[src/rtl/mul_seq_unit_if.sv]
// Request/response bundle between the Execute stage and the sequential
// multiplier. The requester drives the master side and the unit drives the slave side.
interface mul_seq_unit_if #(
  parameter int DATA_W = 32
);
  logic              start;
  logic [DATA_W-1:0] a;
  logic [DATA_W-1:0] b;
  logic [2:0]        funct3;
  logic [4:0]        rd_in;
  logic              busy;
  logic              done;
  logic [DATA_W-1:0] result;
  logic [4:0]        rd_out;

  modport master (
    output start, a, b, funct3, rd_in,
    input  busy, done, result, rd_out
  );

  modport slave (
    input  start, a, b, funct3, rd_in,
    output busy, done, result, rd_out
  );
endinterface

[src/rtl/mul_seq_unit.sv]
// mul_seq_unit: sequential RV32M multiplier (MUL/MULH/MULHSU/MULHU).
// The multiply runs on operand magnitudes with a shift-add loop, and the sign is
// applied once at the end. Optional macro MUL_RADIX4_EN retires two multiplier
// bits per cycle (16 iterations) in place of one (32 iterations). Results are
// the same in both builds.
module mul_seq_unit #(
  parameter int DATA_W = 32
) (
  input  logic          clk,
  input  logic          reset,
  mul_seq_unit_if.slave bus
);

  localparam int PROD_W = 2 * DATA_W;
`ifdef MUL_RADIX4_EN
  localparam int STEP = 2;
`else
  localparam int STEP = 1;
`endif
  localparam int ITERS = DATA_W / STEP;
  localparam int CNT_W = $clog2(ITERS);

  typedef enum logic [1:0] {IDLE, CALC, DONE} state_t;

  state_t state, state_next;

  logic [CNT_W-1:0]  cnt;
  logic              last_iter;
  logic [PROD_W-1:0] acc;
  logic [PROD_W-1:0] acc_next;
  logic [PROD_W-1:0] addend;
  logic [PROD_W-1:0] mcand;
  logic [DATA_W-1:0] mplier;
  logic              neg;
  logic              hi_sel;
  logic [4:0]        rd_q;
  logic [DATA_W-1:0] result_q;
  logic [4:0]        rd_out_q;

  logic                     a_signed;
  logic                     b_signed;
  logic signed [DATA_W-1:0] a_s;
  logic signed [DATA_W-1:0] b_s;
  logic [DATA_W-1:0]        mag_a;
  logic [DATA_W-1:0]        mag_b;

  // Absolute value when the operand is treated as signed, else pass through.
  // 0x80000000 maps to itself, which is the correct unsigned magnitude.
  function automatic logic [DATA_W-1:0] magnitude(
    input logic signed [DATA_W-1:0] v,
    input logic                     sgn
  );
    if (sgn && v[DATA_W-1]) magnitude = $unsigned(-v);
    else                    magnitude = $unsigned(v);
  endfunction

  // Apply the final sign to the full product and pick the architectural word.
  function automatic logic [DATA_W-1:0] select_word(
    input logic [PROD_W-1:0] prod,
    input logic              negate,
    input logic              hi
  );
    logic [PROD_W-1:0] p;
    p = negate ? (~prod + PROD_W'(1)) : prod;
    select_word = hi ? p[PROD_W-1:DATA_W] : p[DATA_W-1:0];
  endfunction

  // Operand-signedness decode; reserved 1xx encodings behave as MULHU.
  always_comb begin
    a_signed = !bus.funct3[2] && (bus.funct3[1:0] == 2'b01 || bus.funct3[1:0] == 2'b10);
    b_signed = (bus.funct3 == 3'b001);
    a_s      = $signed(bus.a);
    b_s      = $signed(bus.b);
    mag_a    = magnitude(a_s, a_signed);
    mag_b    = magnitude(b_s, b_signed);
  end

  // One shift-add step: add the multiplicand scaled by the low multiplier digit.
  always_comb begin
    addend = '0;
`ifdef MUL_RADIX4_EN
    unique case (mplier[1:0])
      2'b00:   addend = '0;
      2'b01:   addend = mcand;
      2'b10:   addend = mcand << 1;
      default: addend = mcand + (mcand << 1);
    endcase
`else
    if (mplier[0]) addend = mcand;
`endif
    acc_next  = acc + addend;
    last_iter = (cnt == CNT_W'(ITERS - 1));
  end

  // State register.
  always_ff @(posedge clk) begin
    if (!reset) state <= IDLE;
    else        state <= state_next;
  end

  // Next-state logic: CALC runs ITERS cycles, DONE lasts exactly one cycle.
  always_comb begin
    state_next = state;
    unique case (state)
      IDLE:    if (bus.start) state_next = CALC;
      CALC:    if (last_iter) state_next = DONE;
      DONE:    state_next = IDLE;
      default: state_next = IDLE;
    endcase
  end

  // Capture operands in IDLE, iterate in CALC, and latch the result on the last step.
  always_ff @(posedge clk) begin
    if (!reset) begin
      cnt      <= '0;
      acc      <= '0;
      mcand    <= '0;
      mplier   <= '0;
      neg      <= 1'b0;
      hi_sel   <= 1'b0;
      rd_q     <= '0;
      result_q <= '0;
      rd_out_q <= '0;
    end else begin
      unique case (state)
        IDLE: begin
          if (bus.start) begin
            cnt    <= '0;
            acc    <= '0;
            mcand  <= {{DATA_W{1'b0}}, mag_a};
            mplier <= mag_b;
            neg    <= (a_signed & bus.a[DATA_W-1]) ^ (b_signed & bus.b[DATA_W-1]);
            hi_sel <= (bus.funct3 != 3'b000);
            rd_q   <= bus.rd_in;
          end
        end
        CALC: begin
          acc    <= acc_next;
          mcand  <= mcand << STEP;
          mplier <= mplier >> STEP;
          cnt    <= cnt + CNT_W'(1);
          if (last_iter) begin
            result_q <= select_word(acc_next, neg, hi_sel);
            rd_out_q <= rd_q;
          end
        end
        default: ;
      endcase
    end
  end

  assign bus.busy   = (state != IDLE);
  assign bus.done   = (state == DONE);
  assign bus.result = result_q;
  assign bus.rd_out = rd_out_q;

endmodule

[src/flat_wrapper.sv]
// flat-port wrapper written by rule: the top's interface ports become plain ports
module mul_seq_unit_flat 
#(
  parameter int DATA_W = 32
)
  (clk, reset, bus_start, bus_a, bus_b, bus_funct3, bus_rd_in, bus_busy, bus_done, bus_result, bus_rd_out);
  mul_seq_unit_if #(.DATA_W(DATA_W)) bus_i ();
  input  logic clk;
  input  logic reset;
  input wire logic [$bits(bus_i.start)-1:0] bus_start;
  input wire logic [$bits(bus_i.a)-1:0] bus_a;
  input wire logic [$bits(bus_i.b)-1:0] bus_b;
  input wire logic [$bits(bus_i.funct3)-1:0] bus_funct3;
  input wire logic [$bits(bus_i.rd_in)-1:0] bus_rd_in;
  output wire logic [$bits(bus_i.busy)-1:0] bus_busy;
  output wire logic [$bits(bus_i.done)-1:0] bus_done;
  output wire logic [$bits(bus_i.result)-1:0] bus_result;
  output wire logic [$bits(bus_i.rd_out)-1:0] bus_rd_out;
  assign bus_i.start = bus_start;
  assign bus_i.a = bus_a;
  assign bus_i.b = bus_b;
  assign bus_i.funct3 = bus_funct3;
  assign bus_i.rd_in = bus_rd_in;
  assign bus_busy = bus_i.busy;
  assign bus_done = bus_i.done;
  assign bus_result = bus_i.result;
  assign bus_rd_out = bus_i.rd_out;
  mul_seq_unit #(.DATA_W(DATA_W)) u_core (.clk(clk), .reset(reset), .bus(bus_i));
endmodule
[config.mk]
export PLATFORM = ihp-sg13g2
export DESIGN_NAME = mul_seq_unit_flat
export DESIGN_NICKNAME = d
export VERILOG_FILES = /design/src/rtl/mul_seq_unit_if.sv /design/src/rtl/mul_seq_unit.sv /design/src/flat_wrapper.sv
export SDC_FILE = /design/constraint.sdc
export NUM_CORES = 1
export LEC_CHECK = 0
export BUFFER_PORTS_ARGS = -buffer_cell sg13g2_buf_2
export CAP_MARGIN = 0
export CELL_PAD_IN_SITES_DETAIL_PLACEMENT = 0
export CELL_PAD_IN_SITES_GLOBAL_PLACEMENT = 1
export CORE_MARGIN = 24
export CORE_UTILIZATION = 52
export DETAILED_ROUTE_END_ITERATION = 7
export GPL_TIMING_DRIVEN = 0
export PLACE_DENSITY_LB_ADDON = 0.1
export REMOVE_ABC_BUFFERS = 1
export SLEW_MARGIN = 0
export SYNTH_ARGS = -nofsm -noshare
export SYNTH_HDL_FRONTEND = slang
export SYNTH_SLANG_ARGS = --single-unit
[constraint.sdc]
create_clock -name clk -period 10.8 [get_ports clk]
set_input_delay 0.54 -clock clk [delete_from_list [all_inputs] [get_ports clk]]
set_output_delay 0.54 -clock clk [all_outputs]
set_load 0.01 [all_outputs]
==> results.toml, run 1 <==
[drt]
vias = 21470
route.detailed.drc = 0
wl_metal4_um = 5443
drt_iter0_markers = 1443
drt-metal2-wl_um = 45030
wirelength_um = 91990
vias_per_cell = 6.558
antenna_left = 0
dr_wl_metal3_um = 41380
wire_per_inst_um = 28.10
drt-pass1-iter-count = 5

[run]
max_cap_viol_count = 0

[timing]
setup_violations = 0
rsz0062_at_grt = "false"
post-route-min-period_ns = 5.907
finalMaxSlewViolations = 0
period_share = 0.5469
finalWorstSetupSlack_ns = 4.893
slew_headroom = 0.7126
tightest_slew_ns = 0.7205
max_freq_ghz = 0.1693
skew_ns = 0.01871
hold_violations = 0
drv_fanout = 0

[global_route]
grt_pass1_vias = 20680
grt_max_degree = 9
use_metal3 = 0.1960
grt_first_pass_wirelength_um = 141700
use_metal2 = 0.2892
overflow = 0
top_usage_layer = "Metal2"
antenna_found_initial = 0
grtUsageTotal = 0.1201
metal4_usage = 0.004391

[power]
clkPwrFrac = 0.325
comb_power_share = 0.145
vdd_drop_max_uv = 943.0
p_int_uw = 1604
powerDensity_mw_per_mm2 = 52.17
seqPwrFrac = 0.529
netSwitchingFraction = 0.2231
power_switching_uw = 461.3
power_uw = 2067
power.leakage_uw = 1.971

[worst_setup_path]
ff2ff_path_depth = 24
path_cells = "buf_1 > buf_1 > inv_1 > buf_1 > buf_1 > buf_1 > buf_1 > a221oi_1 > a22oi_1 > nand2_1 > nand4_1 > nand4_1 > a21oi_1 > a21o_1 > nand4_1 > xnor2_1 > nor4_1 > nand4_1 > nor4_2 > nand4_1 > and3_1 > o21ai_1 > nand3_1 > a21oi_1"
crit_arrival_ns = 6.10
critical_path_peak_fanout = 8
cp.required_ns = 10.99
critPathMaxStageDelay_ns = 0.63
crit_type = "reg2reg"
crit_path_start = "u_core.mplier[0]$_SDFFE_PN0P_"
slowest_stage = "nand4_1"
setup.worst_path.start_class = "register"
path_common_cell = "buf_1"
critPathCaptureType = "register"
r2r_start = "u_core.mplier[0]$_SDFFE_PN0P_"

[layout]
layout.nets = 3348
area_delta_synth_final_pct = 8.906
diodes = 0
postLayoutCellArea_mm2 = 0.03962
drive_above_1_share = 0.04705

[clock_network]
cts_made_buffers = 32
h-tree-depth = 2
clock_path_buffers = 3
clk_pin_slew_ns = 0.03
insertion_delay_ns = 0.34
cts_hold_buf = 0
cts_resized = 0
cts_setup_buffers = 0
cts_tree = "done"
cts-root-buf = "buf_8"
clkSinkCount = 211

[logic_synthesis]
yosysSeqAreaShare = 0.2842
synth.mux.area_fraction = 0.01067
ys_ff_latch = 211
synth_cell_type_count = 36
synth_comb_area_leader = "simple AND/OR/NAND/NOR gates"
ys_warn_count = 1
ys.flop_type = "dfrbpq_1"
synth_compound_area_frac = 0.2313
netlist_area_mm2 = 0.03638
post_synth_and_or_nand_nor_area_fraction = 0.2935
synth_xor_area_frac = 0.07821
postSynthAreaPerCell_um2 = 12.25
synthCells = 2969

[hold_path]
min_delay_path_depth = 2
min_path_type = "reg2reg"
min_from = "u_core.bus.result[0]$_SDFFE_PN0P_"

[place]
pre_cts_ws_ns = 5.002
dp_hpwl_um = 74470
postPlaceCellArea_mm2 = 0.03819
portBuffers = 113
gp_congestion = 0.5148

[floorplan]
die_w_um = 312.5
coreArea_mm2 = 0.06898
tap_cells = 0
initial_core_util = 0.5274
die-area_mm2 = 0.09767
pin_count = 114
die_h_um = 312.5
rows = 69

[outcome]
outcome = "finished, final reports clean"
per-stage QoR:
stage                     utilization  cells  hold slack (ns)  setup TNS (ns)
after floorplan                     -   2794           0.2645               0
after global placement         0.5187   2907           0.2809          -1.378
after detailed placement       0.5536   3239           0.2880               0
after CTS                      0.5744   3273           0.2958               0
after global routing           0.5744   3273           0.3115               0
final                          0.5744   3273           0.2939               0
path summary, 6_finish.rpt:
check                                                           to  slack [ns]
worst max-delay path            u_core.bus.result[29]$_SDFFE_PN0P_        4.89
worst min-delay path             u_core.bus.result[0]$_SDFFE_PN0P_        0.29
worst max register to register  u_core.bus.result[29]$_SDFFE_PN0P_        4.89
worst min register to register   u_core.bus.result[0]$_SDFFE_PN0P_        0.29
cells in the final DEF (no fill, tap or decap):
cell      count
a21o_1       56
a21oi_1     186
a21oi_2       1
a221oi_1     48
a22oi_1     233
and2_1      110
and3_1       36
and4_1       16
buf_1       332
buf_16       29
buf_2       113
buf_8         5
dfrbpq_1    211
inv_1       102
mux2_1       13
mux4_1        4
nand2_1     275
nand2b_1     57
nand3_1     119
nand3b_1     18
nand4_1      41
nor2_1      312
nor2_2        1
nor2b_1      70
nor3_1       64
nor3_2        1
nor4_1       33
nor4_2        4
o21ai_1     306
or2_1        41
or3_1        13
or4_1        16
tiehi       211
xnor2_1     106
xor2_1       90
cells by family (layout without fill, tap and decap cells):
logic type / count (synthesis) / count (layout)
other cells: 1 / 211
flops: 211 / 211
simple gates: 1227 / 1227
buf+inv: 487 / 581
xor+xnor: 196 / 196
compound gates: 830 / 830
mux: 17 / 17
flip-flops by register name (all words and copies together), names as in the netlist:
name and count:
u_core.acc 64, u_core.bus.rd_out 5, u_core.bus.result 32, u_core.cnt 5, u_core.hi_sel 1, u_core.mcand 64, u_core.mplier 32, u_core.neg 1
u_core.rd_q 5, u_core.state 2
synth_stat cells (15+ instances only):
cell / instances / area (um2)
buf_2: 44 / 399.2
a221oi_1: 48 / 696.7
nand3b_1: 18 / 228.6
o21ai_1: 306 / 2776
and4_1: 16 / 232.2
and2_1: 110 / 997.9
xnor2_1: 106 / 1539
and3_1: 36 / 457.2
a21oi_1: 186 / 1687
buf_4: 15 / 217.7
nor3_1: 64 / 580.6
nor2b_1: 70 / 635.0
nand4_1: 41 / 446.3
dfrbpq_1: 211 / 10340
or2_1: 41 / 372.0
a21o_1: 56 / 711.2
nand2b_1: 57 / 517.1
nand3_1: 119 / 1080
buf_1: 317 / 2301
or4_1: 16 / 232.2
nor4_1: 33 / 359.3
nor2_1: 312 / 2264
inv_1: 102 / 555.2
nand2_1: 275 / 1996
a22oi_1: 233 / 2528
xor2_1: 90 / 1306
routing by layer:
| layer | vias up | share of wire |
|---|---|---|
| Metal4 | 17 | 0.059 |
| Metal2 | 9823 | 0.49 |
| Metal5 | - | 0.0014 |
| Metal1 | 10790 | - |
| Metal3 | 838 | 0.45 |
power by group through the flow:
stage | combinational (uW) | clock, uW | sequential [uW]
after CTS | 295 | 678 | 1090
after global routing | 331 | 707 | 1100
after floorplan | 170 | 0 | 1120
final | 301 | 673 | 1090
after detailed placement | 294 | 0 | 1100
after global placement | 241 | 0 | 1130
critical path, delay by kind of cell, from the launching register on:
kind | cells | cell delay, ns
xor+xnor | 1 | 0.22
simple gates | 10 | 2.68
flops | 1 | 0.24
compound gates | 6 | 1.33
buf+inv | 7 | 1.28
layout make-up:
class                           instances  area, um2
Fill cell                            4049      29360
Multi-Input combinational cell       2270      22330
Sequential cell                       211      10340
Timing Repair Buffer                  445       3435
Tie cell                              211       1531
Clock buffer                           34       1433
Inverter                              102      555.2
No activity file was read; power rests on OpenSTA's default activity.
==> inputs of run 2 (changes only) <==
Settings changed: CORE_UTILIZATION 52 to 44.
Clock period 10.8 ns to 4.85 ns, I/O delays scaled along.
==> run 2 against run 1 <==
Worst setup slack got worse by 4.5 ns. Critical path depth rose by 5. Sequential power rose by 120%. Routed wire length rose by 3.4%. Critical endpoint unchanged. Largest power group unchanged.
==> results.toml, run 2 (synthesized netlist as in run 1, its figures left out) <==
[clock_network]
clock_path_buffers = 3
cts_hold_buf = 0
cts_tree = "done"
insertion_delay_ns = 0.27
clk_pin_slew_ns = 0.03
h-tree-depth = 2
cts_made_buffers = 32
cts-root-buf = "buf_16"
clkSinkCount = 211

[power]
netSwitchingFraction = 0.2225
clkPwrFrac = 0.337
seqPwrFrac = 0.516
comb_power_share = 0.147
power_switching_uw = 1052
powerDensity_mw_per_mm2 = 117.6
p_int_uw = 3674
vdd_drop_max_uv = 8468
power.leakage_uw = 2.701

[place]
gp_congestion = 0.5009
portBuffers = 113
post-place-cells = 3237
dp_hpwl_um = 76520
postPlaceCellArea_mm2 = 0.03818

[layout]
fin_cells = 3318
diodes = 0
num-fill-cells = 5123
postLayoutCellArea_mm2 = 0.04022
final_cell_mix = "buf_1 (354), nor2_1 (312), o21ai_1 (306)"
top_regs = "u_core.acc x64, u_core.mcand x64"
drive_above_1_share = 0.05606
area_delta_synth_final_pct = 10.54
final_common_cell = "buf_1"
layout.nets = 3393

[drt]
drt-metal2-wl_um = 47040
wirelength_um = 95090
drt_iter0_markers = 1242
drt-pass1-iter-count = 5
route.detailed.drc = 0
wire_per_inst_um = 28.66
vias_per_cell = 6.434
dr_wl_metal3_um = 44440
wl_metal4_um = 3543
vias = 21350
antenna_left = 0

[global_route]
grt_pass1_vias = 21030
grt_first_pass_wirelength_um = 144700
antenna_found_initial = 0
overflow = 0
grtUsageTotal = 0.1082
grt_max_degree = 9

[worst_setup_path]
crit_arrival_ns = 4.59
critPathMaxStageDelay_ns = 0.30
slowest_stage = "or4_1"
critical_path_peak_fanout = 8
crit_type = "reg2reg"
cp.required_ns = 4.98
critPathCaptureType = "register"
setup.worst_path.start_class = "register"
path_common_cell = "buf_2"

[timing]
hold_violations = 0
post-route-min-period_ns = 4.456
rsz0062_at_grt = "false"
drv_fanout = 0
max_freq_ghz = 0.2244
finalMaxSlewViolations = 0
slew_headroom = 0.7291
period_share = 0.9187
skew_ns = 0.01013
setup_violations = 0
tightest_slew_ns = 0.6793

[floorplan]
tap_cells = 0
initial_core_util = 0.4464
rows = 75
die-area_mm2 = 0.1126
coreArea_mm2 = 0.08151
pin_count = 114
die_w_um = 335.6
die_h_um = 335.6

[outcome]
outcome = "finished, final reports clean"

[run]
max_cap_viol_count = 0

[hold_path]
min_path_type = "in2reg"
run 2: worst paths after layout:
kind	startpoint	to	slack, ns	depth (start not counted)
worst max register to register	u_core.mplier[0]$_SDFFE_PN0P_	u_core.bus.result[29]$_SDFFE_PN0P_	0.39	29
worst min register to register	u_core.bus.result[10]$_SDFFE_PN0P_	u_core.bus.result[10]$_SDFFE_PN0P_	0.29	2
worst max-delay path	u_core.mplier[0]$_SDFFE_PN0P_	u_core.bus.result[29]$_SDFFE_PN0P_	0.39	29
worst min-delay path	bus_rd_in[0]	u_core.rd_q[0]$_SDFFE_PN0P_	0.15	3
run 2: cell type report:
| class | count | area [um2] | area share |
|---|---|---|---|
| Multi-Input combinational cell | 2270 | 22400 | 0.5568 |
| Timing Repair Buffer | 490 | 3856 | 0.09587 |
| Inverter | 102 | 555.2 | 0.01380 |
| Tie cell | 211 | 1531 | 0.03808 |
| Sequential cell | 211 | 10340 | 0.2571 |
| Clock buffer | 34 | 1542 | 0.03835 |
run 2: worst max-delay path: cells and delay by family, from the launching register on:
kind | cells | cell delay [ns]
AO/OA/AOI/OAI | 3 | 0.31
flip-flops | 1 | 0.28
AND/OR/NAND/NOR | 14 | 2.04
buffers and inverters | 12 | 1.69
run 2: through the flow:
stage / TNS, ns / hold WS [ns] / util / total power (uW) / setup WS (ns)
final: 0 / 0.1505 / 0.4934 / 4729 / 0.3944
after global routing: 0 / 0.1091 / 0.4934 / 4894 / 0.03033
after CTS: 0 / 0.1015 / 0.4901 / 4725 / 0.04529
after detailed placement: -18.82 / 0.2867 / 0.4684 / 3116 / -1.115
after global placement: -738.97 / 0.2804 / 0.4390 / 3061 / -6.531
after floorplan: -88.95 / 0.2645 / - / 2868 / -2.073
run 2: what timing repair did:
action | CTS | global route
setup endpoints to repair | 31 | 22
gates cloned | 0 | 0
resized for setup | 4 | 12
pin swaps | 13 | 12
setup buffers | 23 | 25
run 2: power by group through the flow:
| stage | sequential [uW] | clock [uW] | combinational [uW] |
|---|---|---|---|
| floorplan | 2490 | 0 | 379 |
| detailed placement | 2460 | 0 | 660 |
| global placement | 2520 | 0 | 543 |
| finish | 2440 | 1590 | 695 |
| CTS | 2440 | 1610 | 679 |
| global route | 2440 | 1680 | 770 |
run 2: metal layers:
metal / share of wire / GRT usage
Metal2: 0.49 / 0.2534
Metal5: 0.00065 / 0
Metal4: 0.037 / 0.002382
Metal3: 0.47 / 0.1836
==> inputs of run 3 (changes only) <==
Settings changed: PLACE_DENSITY_LB_ADDON 0.1 to 0.08.
==> run 3 against run 2 <==
Global-route usage decreased by 0.076 points. Largest power group unchanged. Maximum frequency is 1.7% lower. Critical path depth unchanged. Non-clock buffer count down 2. Clock power is essentially flat. Highest routed layer unchanged. Via count decreased by 0.95%. Die area unchanged. Largest cell class unchanged. Design area about the same.
==> results.toml, run 3 (synthesized netlist as in run 1, its figures left out) <==
[timing]
period_share = 0.9344
fin_setup_tns_ns = 0
post-route-min-period_ns = 4.532
hold_violations = 0
setup_violations = 0
tightest_slew_ns = 0.7590
max_freq_ghz = 0.2207
skew_ns = 0.01703
slew_headroom = 0.6973
finalMaxSlewViolations = 0
drv_fanout = 0
finalWorstSetupSlack_ns = 0.3181

[worst_setup_path]
crit_type = "reg2reg"
ff2ff_path_depth = 29
r2r_setup_slack_ns = 0.32
crit_family = "simple AND/OR/NAND/NOR gates"
slowest_stage = "and4_2"
critPathCaptureType = "register"
r2r_end = "u_core.bus.result[31]$_SDFFE_PN0P_"
crit_buf_inv = 12
path_common_cell = "buf_2"
r2r_start = "u_core.mplier[0]$_SDFFE_PN0P_"
crit_arrival_ns = 4.66
critPathMaxStageDelay_ns = 0.27
cp.required_ns = 4.98
critical_path_peak_fanout = 8
setup.worst_path.start_class = "register"

[floorplan]
tap_cells = 0
die_w_um = 335.6
rows = 75
pin_count = 114
initial_core_util = 0.4464
coreArea_mm2 = 0.08151
die_h_um = 335.6
die-area_mm2 = 0.1126

[clock_network]
clock_path_buffers = 3
cts-root-buf = "buf_16"
clk_pin_slew_ns = 0.02
insertion_delay_ns = 0.27
h-tree-depth = 2
cts_made_buffers = 32
clkSinkCount = 211
cts_tree = "done"

[drt]
drt_iter0_markers = 1228
wl_metal4_um = 4552
wire_per_inst_um = 28.77
vias_per_cell = 6.377
highest_layer = "Metal5"
drt-pass1-iter-count = 5
drt-metal2-wl_um = 46930
vias = 21150
route.detailed.drc = 0
antenna_left = 0
dr_wl_metal3_um = 43860
wirelength_um = 95400

[power]
power.leakage_uw = 2.711
vdd_drop_max_uv = 3548
clkPwrFrac = 0.336
p_int_uw = 3678
seqPwrFrac = 0.515
power_switching_uw = 1054
comb_power_share = 0.149
powerDensity_mw_per_mm2 = 117.8
netSwitchingFraction = 0.2226

[place]
dp_hpwl_um = 76780
portBuffers = 113
pre_cts_ws_ns = -1.219
gp_congestion = 0.5058
post-place-cells = 3242
postPlaceCellArea_mm2 = 0.03821

[layout]
diodes = 0
fin_cells = 3316
layout.nets = 3391
top_regs = "u_core.acc x64, u_core.mcand x64"
register_area_mm2 = 0.01034
final_common_cell = "buf_1"
postLayoutCellArea_mm2 = 0.04020
num-fill-cells = 5093
multi_input_area_mm2 = 0.02238
final_cell_mix = "buf_1 (351), nor2_1 (312), o21ai_1 (306)"
area_delta_synth_final_pct = 10.49
drive_above_1_share = 0.05639

[outcome]
outcome = "finished, final reports clean"

[global_route]
grtUsageTotal = 0.1074
grt_max_degree = 9
antenna_found_initial = 0
grt_pass1_vias = 20850
grt_first_pass_wirelength_um = 143500
overflow = 0

[hold_path]
min_from = "bus_rd_in[1]"
min_path_type = "in2reg"
min_delay_path_depth = 3
whs_endpoint = "u_core.rd_q[1]$_SDFFE_PN0P_"

[run]
max_cap_viol_count = 0
## run 3: cell count changes in the layout (fill, tap and decap cells not counted)
cell,previous run,this run
buf_1,354,351
buf_2,128,129
buf_4,7,6
buf_8,1,2
inv_1,102,101
inv_2,0,1
nand2_1,274,273
nand2_2,1,2
nor3_1,63,64
nor3_2,2,1
nor4_1,29,30
nor4_2,8,7
## run 3: area by class of cell
cell class / instances / share of cell area
clock buffer: 34 / 0.03836
tie: 211 / 0.03809
inverter: 102 / 0.01386
sequential: 211 / 0.2572
multi-input combinational: 2270 / 0.5567
timing repair buffer: 488 / 0.09582
## run 3: how the worst max path moves through the flow
stage / from / endpoint / slack [ns] / cells past startpoint
5_1_grt: u_core.mplier[0]$_SDFFE_PN0P_ / u_core.bus.result[31]$_SDFFE_PN0P_ / -0.04 / 29
2_1_floorplan: u_core.mplier[0]$_SDFFE_PN0P_ / u_core.bus.result[29]$_SDFFE_PN0P_ / -2.07 / 17
3_5_place_dp: u_core.mplier[0]$_SDFFE_PN0P_ / u_core.bus.result[29]$_SDFFE_PN0P_ / -1.22 / 24
3_3_place_gp: u_core.mplier[0]$_SDFFE_PN0P_ / u_core.bus.result[29]$_SDFFE_PN0P_ / -6.43 / 17
6_report: u_core.mplier[0]$_SDFFE_PN0P_ / u_core.bus.result[31]$_SDFFE_PN0P_ / 0.32 / 29
4_1_cts: u_core.mplier[0]$_SDFFE_PN0P_ / u_core.bus.result[29]$_SDFFE_PN0P_ / 0.04 / 28
## run 3: stage by stage
step                      hold WS, ns  utilization  total power, uW
after floorplan                0.2645            -             2868
after global placement         0.2796       0.4390             3063
after detailed placement       0.2868       0.4688             3122
after CTS                      0.1072       0.4909             4730
after global routing           0.1120       0.4932             4896
final                          0.1534       0.4932             4734
## run 3: worst register-to-register path, delay by kind of cell (launching register included)
family,cells,stage delay (ns)
AO/OA/AOI/OAI,4,0.54
buffers and inverters,12,1.52
flip-flops,1,0.24
AND/OR/NAND/NOR,13,2.11
## run 3: power groups by stage
stage	Clock [uW]	Sequential (uW)	Combinational, uW
floorplan	0	2490	379
global placement	0	2520	544
detailed placement	0	2460	666
CTS	1610	2440	682
global route	1680	2440	780
finish	1590	2440	704
## run 3: timing repair
item                       CTS  global route
pin swaps                   15            11
setup buffers               25            16
hold buffers                 0             0
gates resized for setup      7            10
setup endpoints to repair   33            21
## run 3: layer usage
metal | global-route usage | vias up
Metal1 | - | 10870
Metal5 | 0 | -
Metal4 | 0.006542 | 5
Metal3 | 0.1806 | 620
Metal2 | 0.2495 | 9651
